File: config.mk
export PLATFORM = asap7
export DESIGN_NAME = quad_step_decoder
export DESIGN_NICKNAME = d
export VERILOG_FILES = /design/src/rtl/quad_step_decoder.sv
export SDC_FILE = /design/constraint.sdc
export NUM_CORES = 1
export LEC_CHECK = 0
export BUFFER_PORTS_ARGS = -buffer_cell BUFx3_ASAP7_75t_R
export CAP_MARGIN = 20
export CORE_AREA = 1 1 7 7.2
export CORNER = TC
export DETAILED_ROUTE_END_ITERATION = 7
export DIE_AREA = 0 0 8 8.2
export PLACE_DENSITY = 0.8
export SETUP_SLACK_MARGIN = 2.0
export SKIP_CTS_REPAIR_TIMING = 1
export SLEW_MARGIN = 20
export SYNTH_ARGS = -nofsm -noshare
export SYNTH_HDL_FRONTEND = slang
export SYNTH_SLANG_ARGS = --single-unit
File: constraint.sdc
# times in ps, capacitances in fF
create_clock -name clk -period 240 [get_ports clk]
set_clock_uncertainty 15 [all_clocks]
set_input_delay 36 -clock clk [delete_from_list [all_inputs] [get_ports clk]]
set_output_delay 36 -clock clk [all_outputs]
set_load 1 [all_outputs]
File: src/rtl/quad_step_decoder.sv
// Quadrature A/B decoder: 2-flop synchronizer, joint 2-bit persistence filter,
// and a Gray-code step decoder that emits single-cycle up/down/err pulses.
module quad_step_decoder #(
  parameter int unsigned FILT = 4
) (
  input  logic clk,
  input  logic rst,
  input  logic a_in,
  input  logic b_in,
  output logic up,
  output logic down,
  output logic err,
  output logic dir,
  output logic dbg_state_o
);

  typedef enum logic {
    UNPRIMED = 1'b0,
    TRACK    = 1'b1
  } state_e;

  localparam int unsigned CW = 8;
  localparam logic [CW-1:0] FILT_C = CW'(FILT);

  logic          a_meta_q, a_sync_q;
  logic          b_meta_q, b_sync_q;
  logic [1:0]    prime_q, prime_d;
  logic [1:0]    cand_q, cand_d;
  logic [CW-1:0] cnt_q, cnt_d;
  logic [1:0]    f_q, f_d;
  logic [1:0]    prev_q, prev_d;
  logic          chg_q, chg_d;
  state_e        state_q, state_d;
  logic          up_q, up_d;
  logic          down_q, down_d;
  logic          err_q, err_d;
  logic          dir_q, dir_d;

  logic [1:0]    s;
  logic          accept;
  logic [1:0]    step;

  // Position of a Gray code along the forward sequence 00,01,11,10.
  function automatic logic [1:0] gray_idx(input logic [1:0] g);
    return {g[1], g[1] ^ g[0]};
  endfunction

  assign s = {a_sync_q, b_sync_q};

  // prime_q masks the two edges after reset where the synchronizer still holds
  // its reset value, so those samples never count toward a filter value.
  always_comb begin
    prime_d = {prime_q[0], 1'b1};
    cand_d  = cand_q;
    cnt_d   = cnt_q;
    if (prime_q[1]) begin
      if (s != cand_q) begin
        cand_d = s;
        cnt_d  = CW'(1);
      end else if (cnt_q < FILT_C) begin
        cnt_d = cnt_q + CW'(1);
      end
    end

    accept = prime_q[1] && (cnt_d >= FILT_C) &&
             ((state_q == UNPRIMED) || (s != f_q));

    f_d     = f_q;
    prev_d  = prev_q;
    state_d = state_q;
    chg_d   = 1'b0;
    if (accept) begin
      f_d     = s;
      prev_d  = f_q;
      chg_d   = (state_q == TRACK);
      state_d = TRACK;
    end

    // Decode one cycle after f changes so the pulse is fully registered.
    step   = gray_idx(f_q) - gray_idx(prev_q);
    up_d   = chg_q && (step == 2'd1);
    down_d = chg_q && (step == 2'd3);
    err_d  = chg_q && (step == 2'd2);
    dir_d  = dir_q;
    if (up_d) begin
      dir_d = 1'b1;
    end else if (down_d) begin
      dir_d = 1'b0;
    end
  end

  always_ff @(posedge clk or negedge rst) begin
    if (!rst) begin
      a_meta_q <= 1'b0;
      a_sync_q <= 1'b0;
      b_meta_q <= 1'b0;
      b_sync_q <= 1'b0;
      prime_q  <= 2'b00;
      cand_q   <= 2'b00;
      cnt_q    <= '0;
      f_q      <= 2'b00;
      prev_q   <= 2'b00;
      chg_q    <= 1'b0;
      state_q  <= UNPRIMED;
      up_q     <= 1'b0;
      down_q   <= 1'b0;
      err_q    <= 1'b0;
      dir_q    <= 1'b0;
    end else begin
      a_meta_q <= a_in;
      a_sync_q <= a_meta_q;
      b_meta_q <= b_in;
      b_sync_q <= b_meta_q;
      prime_q  <= prime_d;
      cand_q   <= cand_d;
      cnt_q    <= cnt_d;
      f_q      <= f_d;
      prev_q   <= prev_d;
      chg_q    <= chg_d;
      state_q  <= state_d;
      up_q     <= up_d;
      down_q   <= down_d;
      err_q    <= err_d;
      dir_q    <= dir_d;
    end
  end

  assign up          = up_q;
  assign down        = down_q;
  assign err         = err_q;
  assign dir         = dir_q;
  assign dbg_state_o = state_q;

endmodule

======== Word level (Yosys, flattened, before mapping) ========
Cells that the tools add are included.
storage, ports and cells
  register bits after elaboration ......... 26
  input bits .............................. 4
  output and inout port bits .............. 5
  word-level logic and storage cells ...... 41
operators by class
  add/sub/neg operators ................... 2
  magnitude comparators ................... 2
  eq/ne operators ......................... 5
  multiplexer cells ....................... 6
  bitwise logic cells ..................... 3
  reductions and logical operators ........ 8
operators by type and width
  operator                                                                      number
  8-bit two-way mux                                                             3
  8-bit by 1-bit adder with 8-bit output, second input constant                 1
  8-bit by 3-bit >= comparator with 1-bit output, second input constant         1
  8-bit by 3-bit less-than comparator with 1-bit output, second input constant  1
  1-bit logical AND                                                             5
  2-bit equality test, second input constant                                    2
  2-bit != test                                                                 2
  1-bit two-way mux                                                             3
  2-bit by 1-bit equality test with 1-bit output, second input constant         1
  2-bit AND reduction                                                           1
  2-bit nonzero test                                                            1
  2-bit subtractor                                                              1
  1-bit bitwise XOR                                                             2
  1-bit logical OR                                                              1
  1-bit inverter                                                                1

======== Longest topological paths before layout ========
Gate-level depths: netlist (run 1).
  depth after elaboration ................. 8
  mapped depth ............................ 5
  depth with buffers taken out ............ 4

======== Worst setup path after synthesis (run 1) ========
Ideal clock, no wire load.
  path kind ............................... register to register
  start ................................... register prime_q[1]
  end ..................................... register cnt_q[1]
  setup time .............................. 18.5 ps
  arrival time ............................ 199.1 ps
  required time ........................... 206.5 ps
  path slack .............................. 7.4 ps
  cell stages (with the launch flop) ...... 5
  path buffers ............................ 0
  period minus slack after synthesis ...... 232.6 ps
  path through ............................ DFFASRHQNx1 INVx1 AND4x2 XNOR2x1 AND2x4
between the ends
  word-level cells in the longest chain between the ends .. 1
ends and longest elaborated chain
  element                   RTL line  RTL
  start: declaration        27        logic [1:0] prime_q, prime_d;
  start signal: assignment  114       prime_q <= prime_d;
  8-bit two-way mux         56        if (prime_q[1]) begin
  net cnt_d[1]              29        logic [CW-1:0] cnt_q, cnt_d;
  end signal: assignment    116       cnt_q <= cnt_d;
  end: declaration          29
The timed path passes the listed nets, and every way through them passes these cells.
A chain may end at the register's enable or synchronous reset.

======== Final worst setup path (run 1) ========
  start ................................... register cnt_q[6]
  end ..................................... register cnt_q[1]
between the ends
  word-level cells in the longest chain between the ends .. 4
ends and longest elaborated chain
  element                                                RTL line  RTL
  8-bit by 3-bit less-than comparator with 1-bit output  60        end else if (cnt_q < FILT_C) begin
  8-bit two-way mux                                      60
  8-bit two-way mux                                      57        if (s != cand_q) begin
  8-bit two-way mux                                      56
  net cnt_d[1]                                           29
The timed path passes the listed nets, and every way through them passes these cells.

==> results of run 1 <==
[registers in the layout, summed over array words and instances, names as in the netlist]
register and count:
cnt_q 8, cand_q 2, f_q 2, prev_q 2, prime_q 2, a_meta_q 1
a_sync_q 1, b_meta_q 1, b_sync_q 1, chg_q 1, dbg_state_o 1, dir 1
down 1, err 1, up 1
[worst register-to-register path: cells and delay by family, from the launching register on]
kind | cells | stage delay (ps)
XOR/XNOR | 1 | 24
AND/OR/NAND/NOR | 3 | 113
flip-flops | 1 | 70
[synth_stat cells, drive strengths merged (2+ instances only)]
cell type / number
DFFASRHQN: 26
INV: 13
AOI21: 9
NOR2: 7
AND3: 5
AND4: 5
XOR2: 5
XNOR2: 4
AND2: 3
AO21: 3
NAND2: 2
OA21: 2
[kinds of logic after synthesis]
| logic type | after synthesis | synth area share, % |
|---|---|---|
| buffers and inverters | 14 | 4.34 |
| other | 1 | 0.266 |
| DFF | 26 | 59.9 |
| AOI/OAI and AO/OA | 15 | 9.93 |
| and+or+nand+nor | 26 | 16.5 |
| xor gates and xnor gates | 9 | 9.04 |
[cells in the final DEF (no fill, tap or decap), drive strengths merged]
master	n
BUF	32
OR2	1
AND3	5
AO21	3
DFFASRHQN	26
TIEHI	27
OR3	1
AOI21	9
NAND3	1
INV	13
AND5	1
NOR2	7
NAND2	2
OA21	2
AND4	5
XOR2	5
XNOR2	4
OAI21	1
AND2	3
[worst paths after layout]
path	slack (ps)	depth (start not counted)	startpoint	to
worst max register to register	7	4	cnt_q[6]	cnt_q[1]
worst min-delay path	11	3	rst	err
min in group clk	15	4	b_in	b_meta_q
worst min register to register	26	1	prime_q[0]	prime_q[1]
max in group asynchronous	169	3	rst	cnt_q[5]
worst max-delay path	7	4	cnt_q[6]	cnt_q[1]
[where the power goes]
group	switching, mW	internal [mW]
Clock	0.0348	0.0131
Sequential	0.0219	0.132
Combinational	0.0647	0.0795
[final cells by class]
class	count	area, µm²
fillers	181	13.9
flip-flops and latches	26	9.86
multi-input cells	50	5.85
repair buffers	29	2.42
well taps	44	1.28
tie cells	27	1.18
inverters	13	0.569
clock buffers	3	0.219
[metrics by stage]
| stage | instance area, µm² | utilization [%] |
|---|---|---|
| after floorplan | 17.6 | - |
| after global placement | 19.9 | 56.5 |
| after detailed placement | 19.9 | 56.5 |
| after CTS | 20.2 | 57.1 |
| after global routing | 21.4 | 60.6 |
| final | 21.4 | 60.6 |
[layer usage]
| metal | vias to the layer above | track usage [%] |
|---|---|---|
| M1 | 375 | - |
| M5 | 0 | 1.72 |
| M2 | 547 | 9.12 |
| M3 | 32 | 10.8 |
| M7 | - | 0 |
| M6 | 0 | 0 |
| M4 | 6 | 1.41 |
==> results.md, run 1 <==
* Outcome: completed
* Pre-Repair DR Iteration Count at 2
* Synthesized area at 16.4 µm²
* M2 Wirelength at 77 µm
* Post-Layout Cell Count at 192
* Number of global-route vias before repair at 926
* Top Metal Used: M5
* Top-area cell type share of the netlist area at 59.9%
* DRC violations left at 0
* Pleak at 13.7 nW
* Final hold slack at 11.0 ps
* Leading area contributor after synthesis: DFFASRHQNx1
* Power per cell area at 16,200 nW/µm²
* Slew Limit Headroom at 65.2%
* Final Critical Period at 233 ps
* Routed len/inst at 1.22 µm
* Congestion Overflow GR at 0
* H-tree Lvls at 1
* Worst path cell trace: AND5x2, AND4x2, XNOR2x1, AND2x4
* Yosys reg bits at 26
* Setup WS pre-CTS at 1.08 ps
* Drt via density at 5.00
* Period utilisation layout at 97.1%
* Worst setup margin at 6.84 ps
* CTS buffer count at 3
* Crit. End Element: flop
* Peak supply drop at 3770 µV
* Placed Cells incl. Taps at 174
* Arr. time, crit path at 256 ps
* Max-cap viol count at 0
* Slowest stage delay, CP at 70 ps
* Die X at 8 µm
* Critical path buffers and inverters at 0
* Routed M4 length at 12 µm
* Die H at 8.20 µm
* DP Wirelength at 176 µm
* Ports at 9
* Nets at 154
* Total track usage at 4.73%
* Fraction of layout cells with a size suffix above 1 at 32.4%
* CP Data Required Time at 263 ps
* Core Box Area at 35.3 µm²
* CP Class: reg2reg
* Register area share after synthesis at 59.9%
* First-pass GRT wire length at 391 µm
* Min-delay worst type: in2async
* Clock-pin slew on the worst setup and hold paths at 39 ps
* Row cnt at 22
* Number of synthesis warnings at 1
* Post-Syn Instances at 91
* CP delay by family, top: simple AND/OR/NAND/NOR gates
* Max Slew Vio Count at 0
* Die area at 65.6 µm²
* Final wirelength at 234 µm
* M3 WL post-DR at 139 µm
* Port bufs at 8
* Later-pin clock latency in the skew report at 49 ps
* Unique masters post-synth at 22
* # diodes at 0
* Routability cong. at 0.491
* Final Hold Viols at 0
* Pin count of the biggest net entering global routing at 27
* Setup TNS at 0 ps
* Clock Sinks at 26
* Final count of negative-setup-slack endpoints at 0
* Post-DRT Antenna Nets at 0
* Worst Path Max Fanout at 4
* Clk buf depth at 2
* Slowest-stage cell, CP: DFFASRHQNx1
* Actual slew at the worst max-slew pin at 112 ps
* Routed via count at 960
* RSZ-0062 raised after global routing: no
* Synthesized area per cell at 0.181 µm²
* P&R area growth vs syn at 30.0%
* Achievable Freq at 4290 MHz
* Startpoint types: flop
* Top FF cell, synth: DFFASRHQNx1
* Clk root buf: BUFx2
* Top post-synthesis cells by area: DFFASRHQNx1, AOI21x1, XOR2x2
* Total power at 0.346 mW
* CTS tree: built
* Asr flop ratio synth at 100%
* Initial DRC Count at 19
* Starting Density at 46.6%
No activity file was read; power rests on OpenSTA's default activity.
==> run 2, diff against run 1 <==
==> constraint.sdc (replaced) <==
# times in ps, capacitances in fF
create_clock -name clk -period 240 [get_ports clk]
set_clock_uncertainty 15 [all_clocks]
set_input_delay 48 -clock clk [delete_from_list [all_inputs] [get_ports clk]]
set_output_delay 48 -clock clk [all_outputs]
set_load 1 [all_outputs]
==> results.md, run 2 (synthesized netlist as in run 1, its figures left out) <==
* Combinational share of power at 41.7%
* Clock Sinks at 26
* Switching share of power at 35.1%
* Row cnt at 22
* Clk root buf: BUFx2
* Internal power at 0.224 mW
* CTS tree: built
* DP Wirelength at 176 µm
* Nets at 154
* Final Critical Period at 233 ps
* CP Data Required Time at 263 ps
* Peak supply drop at 3760 µV
* Placed inst area at 19.9 µm²
* Core Box Area at 35.3 µm²
* Sequential share of power at 44.5%
* Slowest-stage cell, CP: DFFASRHQNx1
* Achievable Freq at 4290 MHz
* Final wirelength at 234 µm
* Most flops, register: cnt_q
* Fraction of layout cells with a size suffix above 1 at 32.4%
* Pin count of the biggest net entering global routing at 27
* First-pass GRT wire length at 391 µm
* CTS buffer count at 3
* Slowest stage delay, CP at 69 ps
* Largest register FFs at 8
* Critical path buffers and inverters at 0
* DRC violations left at 0
* Congestion Overflow GR at 0
* Initial DRC Count at 25
* Post-Layout Cell Count at 192
* Later-pin clock latency in the skew report at 49 ps
* CP Class: reg2reg
* Fill cells at 178
* Period utilisation layout at 97.1%
* Number of global-route vias before repair at 926
* Die X at 8 µm
* Die H at 8.20 µm
* Power per cell area at 16,200 nW/µm²
* Pleak at 13.7 nW
* RSZ-0062 raised after global routing: no
* Starting Density at 46.6%
* Placed Cells incl. Taps at 174
* Slew Limit Headroom at 70.3%
* H-tree Lvls at 1
* Crit. End Element: flop
* # diodes at 0
* Routability cong. at 0.491
* Clk buf depth at 2
* CP delay by family, top: simple AND/OR/NAND/NOR gates
* Design area at 21.4 µm²
* Min-delay worst type: in2reg
* Worst Path Max Fanout at 4
* Post-DRT Antenna Nets at 0
* Outcome: completed
* Switching power at 0.121 mW
* Routed len/inst at 1.22 µm
* Ports at 9
* Final Hold Viols at 0
* Setup TNS at 0 ps
* Final hold slack at 9.40 ps
* Most common cell after layout, fill and taps aside: TIEHIx1
* P&R area growth vs syn at 30.0%
* Startpoint types: flop
* Die area at 65.6 µm²
* Drt via density at 5.00
* Most frequent cells in the layout: TIEHIx1, DFFASRHQNx1, BUFx3
* Max Slew Vio Count at 0
* Port bufs at 8
* Worst path cell trace: AND5x2, AND4x2, XNOR2x1, AND2x4
* Max-cap viol count at 0
* Worst setup margin at 6.85 ps
* Arr. time, crit path at 256 ps
* Setup WS pre-CTS at 1.08 ps
* Total power at 0.346 mW
* Total track usage at 4.73%
* Routed via count at 960
* Actual slew at the worst max-slew pin at 95.1 ps
* Pre-Repair DR Iteration Count at 2
* Final core utilization at 60.6%
* Clock-pin slew on the worst setup and hold paths at 39 ps
* Clock share of power at 13.8%
* Final count of negative-setup-slack endpoints at 0
## run 2: cell counts in the layout (fill, tap and decap cells not counted)
Identical to the previous run, type by type.
## run 2: final cells by class
cell class	count	area [µm²]	share of cell area [%]
Sequential cell	26	9.86	46.1
Timing Repair Buffer	29	2.42	11.3
Tie cell	27	1.18	5.53
Clock buffer	3	0.219	1.02
Tap cell	44	1.28	6.00
Multi-Input combinational cell	50	5.85	27.4
Inverter	13	0.569	2.66
## run 2: per-layer routing
metal / vias up / wire, µm / share of wire (%) / GRT usage (%)
M1: 375 / - / - / -
M4: 6 / 13 / 5.6 / 1.41
M3: 38 / 137 / 59 / 10.8
M7: - / 0 / 0 / 0
M2: 541 / 76 / 32 / 9.12
M6: 0 / 0 / 0 / 0
M5: 0 / 5 / 2.1 / 1.72
## run 2: power groups by stage
stage	Clock [mW]	Combinational (mW)	Sequential (mW)
6_report	0.0478	0.144	0.154
3_3_place_gp	0	0.138	0.157
4_1_cts	0.0488	0.141	0.154
3_5_place_dp	0	0.141	0.158
5_1_grt	0.0531	0.152	0.155
2_1_floorplan	0	0.112	0.159
## run 2: path summary, 6_finish.rpt
path	slack, ps	cells past startpoint	startpoint	to
setup reg to reg	7	4	cnt_q[6]	cnt_q[1]
hold / removal	9	3	b_in	b_meta_q
max in group asynchronous	122	5	rst	cnt_q[4]
setup / recovery	7	4	cnt_q[6]	cnt_q[1]
min in group asynchronous	13	4	rst	cnt_q[1]
hold reg to reg	26	1	prime_q[0]	prime_q[1]
## run 2: worst min-delay path: cells and delay by family
kind	cells	cell delay (ps)
buffers and inverters	3	48
==> run 3, diff against run 2 <==
Settings changed: CORE_AREA 1 1 7 7.2 to 1 1 8 8.2, DIE_AREA 0 0 8 8.2 to 0 0 9 9.2, PLACE_DENSITY 0.8 to 0.66.
==> results.md, run 3 (synthesized netlist as in run 1, its figures left out) <==
* Core Box Area at 48.9 µm²
* Final count of negative-setup-slack endpoints at 0
* Most frequent cells in the layout: TIEHIx1, DFFASRHQNx1, BUFx3
* Slew Limit Headroom at 79.2%
* Placed inst area at 20.4 µm²
* CP Class: reg2reg
* Crit. End Element: flop
* # diodes at 0
* Routed len/inst at 1.19 µm
* Largest register FFs at 8
* CTS tree: built
* Drt via density at 4.62
* Pre-Repair DR Iteration Count at 3
* Routability cong. at 0.497
* Die X at 9 µm
* Achievable Freq at 4200 MHz
* Post-DRT Antenna Nets at 0
* Final hold slack at 3.24 ps
* Design area at 21.6 µm²
* Actual slew at the worst max-slew pin at 66.6 ps
* Power per cell area at 16,800 nW/µm²
* First-pass GRT wire length at 378 µm
* Total track usage at 3.55%
* Final wirelength at 235 µm
* Final Hold Viols at 0
* Period utilisation layout at 99.3%
* M3 WL post-DR at 130 µm
* Total power at 0.362 mW
* Setup TNS at 0 ps
* Setup WS pre-CTS at 2.99 ps
* Worst Path Max Fanout at 4
* Ports at 9
* Pin count of the biggest net entering global routing at 27
* Peak supply drop at 3210 µV
* FF-to-FF path depth at 5
* Clk root buf: BUFx2
* CP Data Required Time at 258 ps
* Pleak at 13.5 nW
* Register area at 9.86 µm²
* DRC violations left at 0
* Final Critical Period at 238 ps
* Initial DRC Count at 44
* Nets at 150
* Min-delay worst type: in2async
* Outcome: completed
* Number of global-route vias before repair at 893
* Clock-pin slew on the worst setup and hold paths at 42 ps
* Die area at 82.8 µm²
* DP Wirelength at 175 µm
* P&R area growth vs syn at 31.1%
* Most common cell after layout, fill and taps aside: TIEHIx1
* Port bufs at 8
* H-tree Lvls at 1
* Max Slew Vio Count at 0
* Arr. time, crit path at 257 ps
* FF-to-FF End: prev_q[0]
* Starting Density at 33.6%
* Routed via count at 910
* Fill cells at 226
* Clock Sinks at 26
* RSZ-0062 raised after global routing: yes
* Die H at 9.20 µm
* Most flops, register: cnt_q
* Clk buf depth at 2
* Row cnt at 26
* M2 Wirelength at 89 µm
* Congestion Overflow GR at 0
* CTS buffer count at 3
* Multi-input logic area at 5.85 µm²
* Worst R2R Setup Slack at 2 ps
* Routed M4 length at 14 µm
* Max-cap viol count at 0
* Fraction of layout cells with a size suffix above 1 at 31.0%
* RR Startpoint: a_sync_q
* Startpoint types: flop
* Worst setup margin at 1.66 ps
* Later-pin clock latency in the skew report at 50 ps
==> run 3: through the flow <==
step	util, %	cells
3_5_place_dp	41.7	183
2_1_floorplan	-	117
3_3_place_gp	41.7	183
6_report	44.1	197
5_1_grt	44.1	197
4_1_cts	42.5	187
==> run 3: routing by layer <==
metal	GRT usage [%]	part of all wire, %	up-vias
M7	0	0	-
M6	0	0	0
M5	0.305	0.43	0
M4	1.89	6.0	2
M3	7.97	55	26
M2	6.96	38	513
M1	-	-	369
==> run 3: worst max path at each step <==
stage	start	end	slack, ps	cells past startpoint
3_5_place_dp	b_sync_q	prev_q[1]	3	5
4_1_cts	b_sync_q	prev_q[1]	-0.6	5
6_report	a_sync_q	prev_q[0]	2	5
2_1_floorplan	prime_q[1]	cnt_q[1]	7	4
5_1_grt	b_sync_q	prev_q[0]	-3	5
3_3_place_gp	b_sync_q	prev_q[0]	6	5
==> run 3: layout make-up <==
cell class | count | area share, %
Multi-Input combinational cell | 50 | 27.1
Sequential cell | 26 | 45.7
Clock buffer | 4 | 1.83
Timing Repair Buffer | 25 | 10.2
Tap cell | 52 | 7.03
Inverter | 13 | 2.64
Tie cell | 27 | 5.48
==> run 3: critical path, cell delays in order (launching register included) <==
cell and delay, ps:
DFFASRHQNx1 78, BUFx6f 27, XOR2x2 25, OR3x1 39, AND4x1 26, AOI21x1 12
==> run 3: power breakdown <==
| part | internal [mW] | leakage, nW | switching [mW] | total [mW] |
|---|---|---|---|---|
| Combinational | 0.0794 | 8.67 | 0.0651 | 0.145 |
| Sequential | 0.132 | 4.41 | 0.0218 | 0.153 |
| Clock | 0.0270 | 0.443 | 0.0374 | 0.0644 |
| Total | 0.238 | 13.5 | 0.124 | 0.362 |
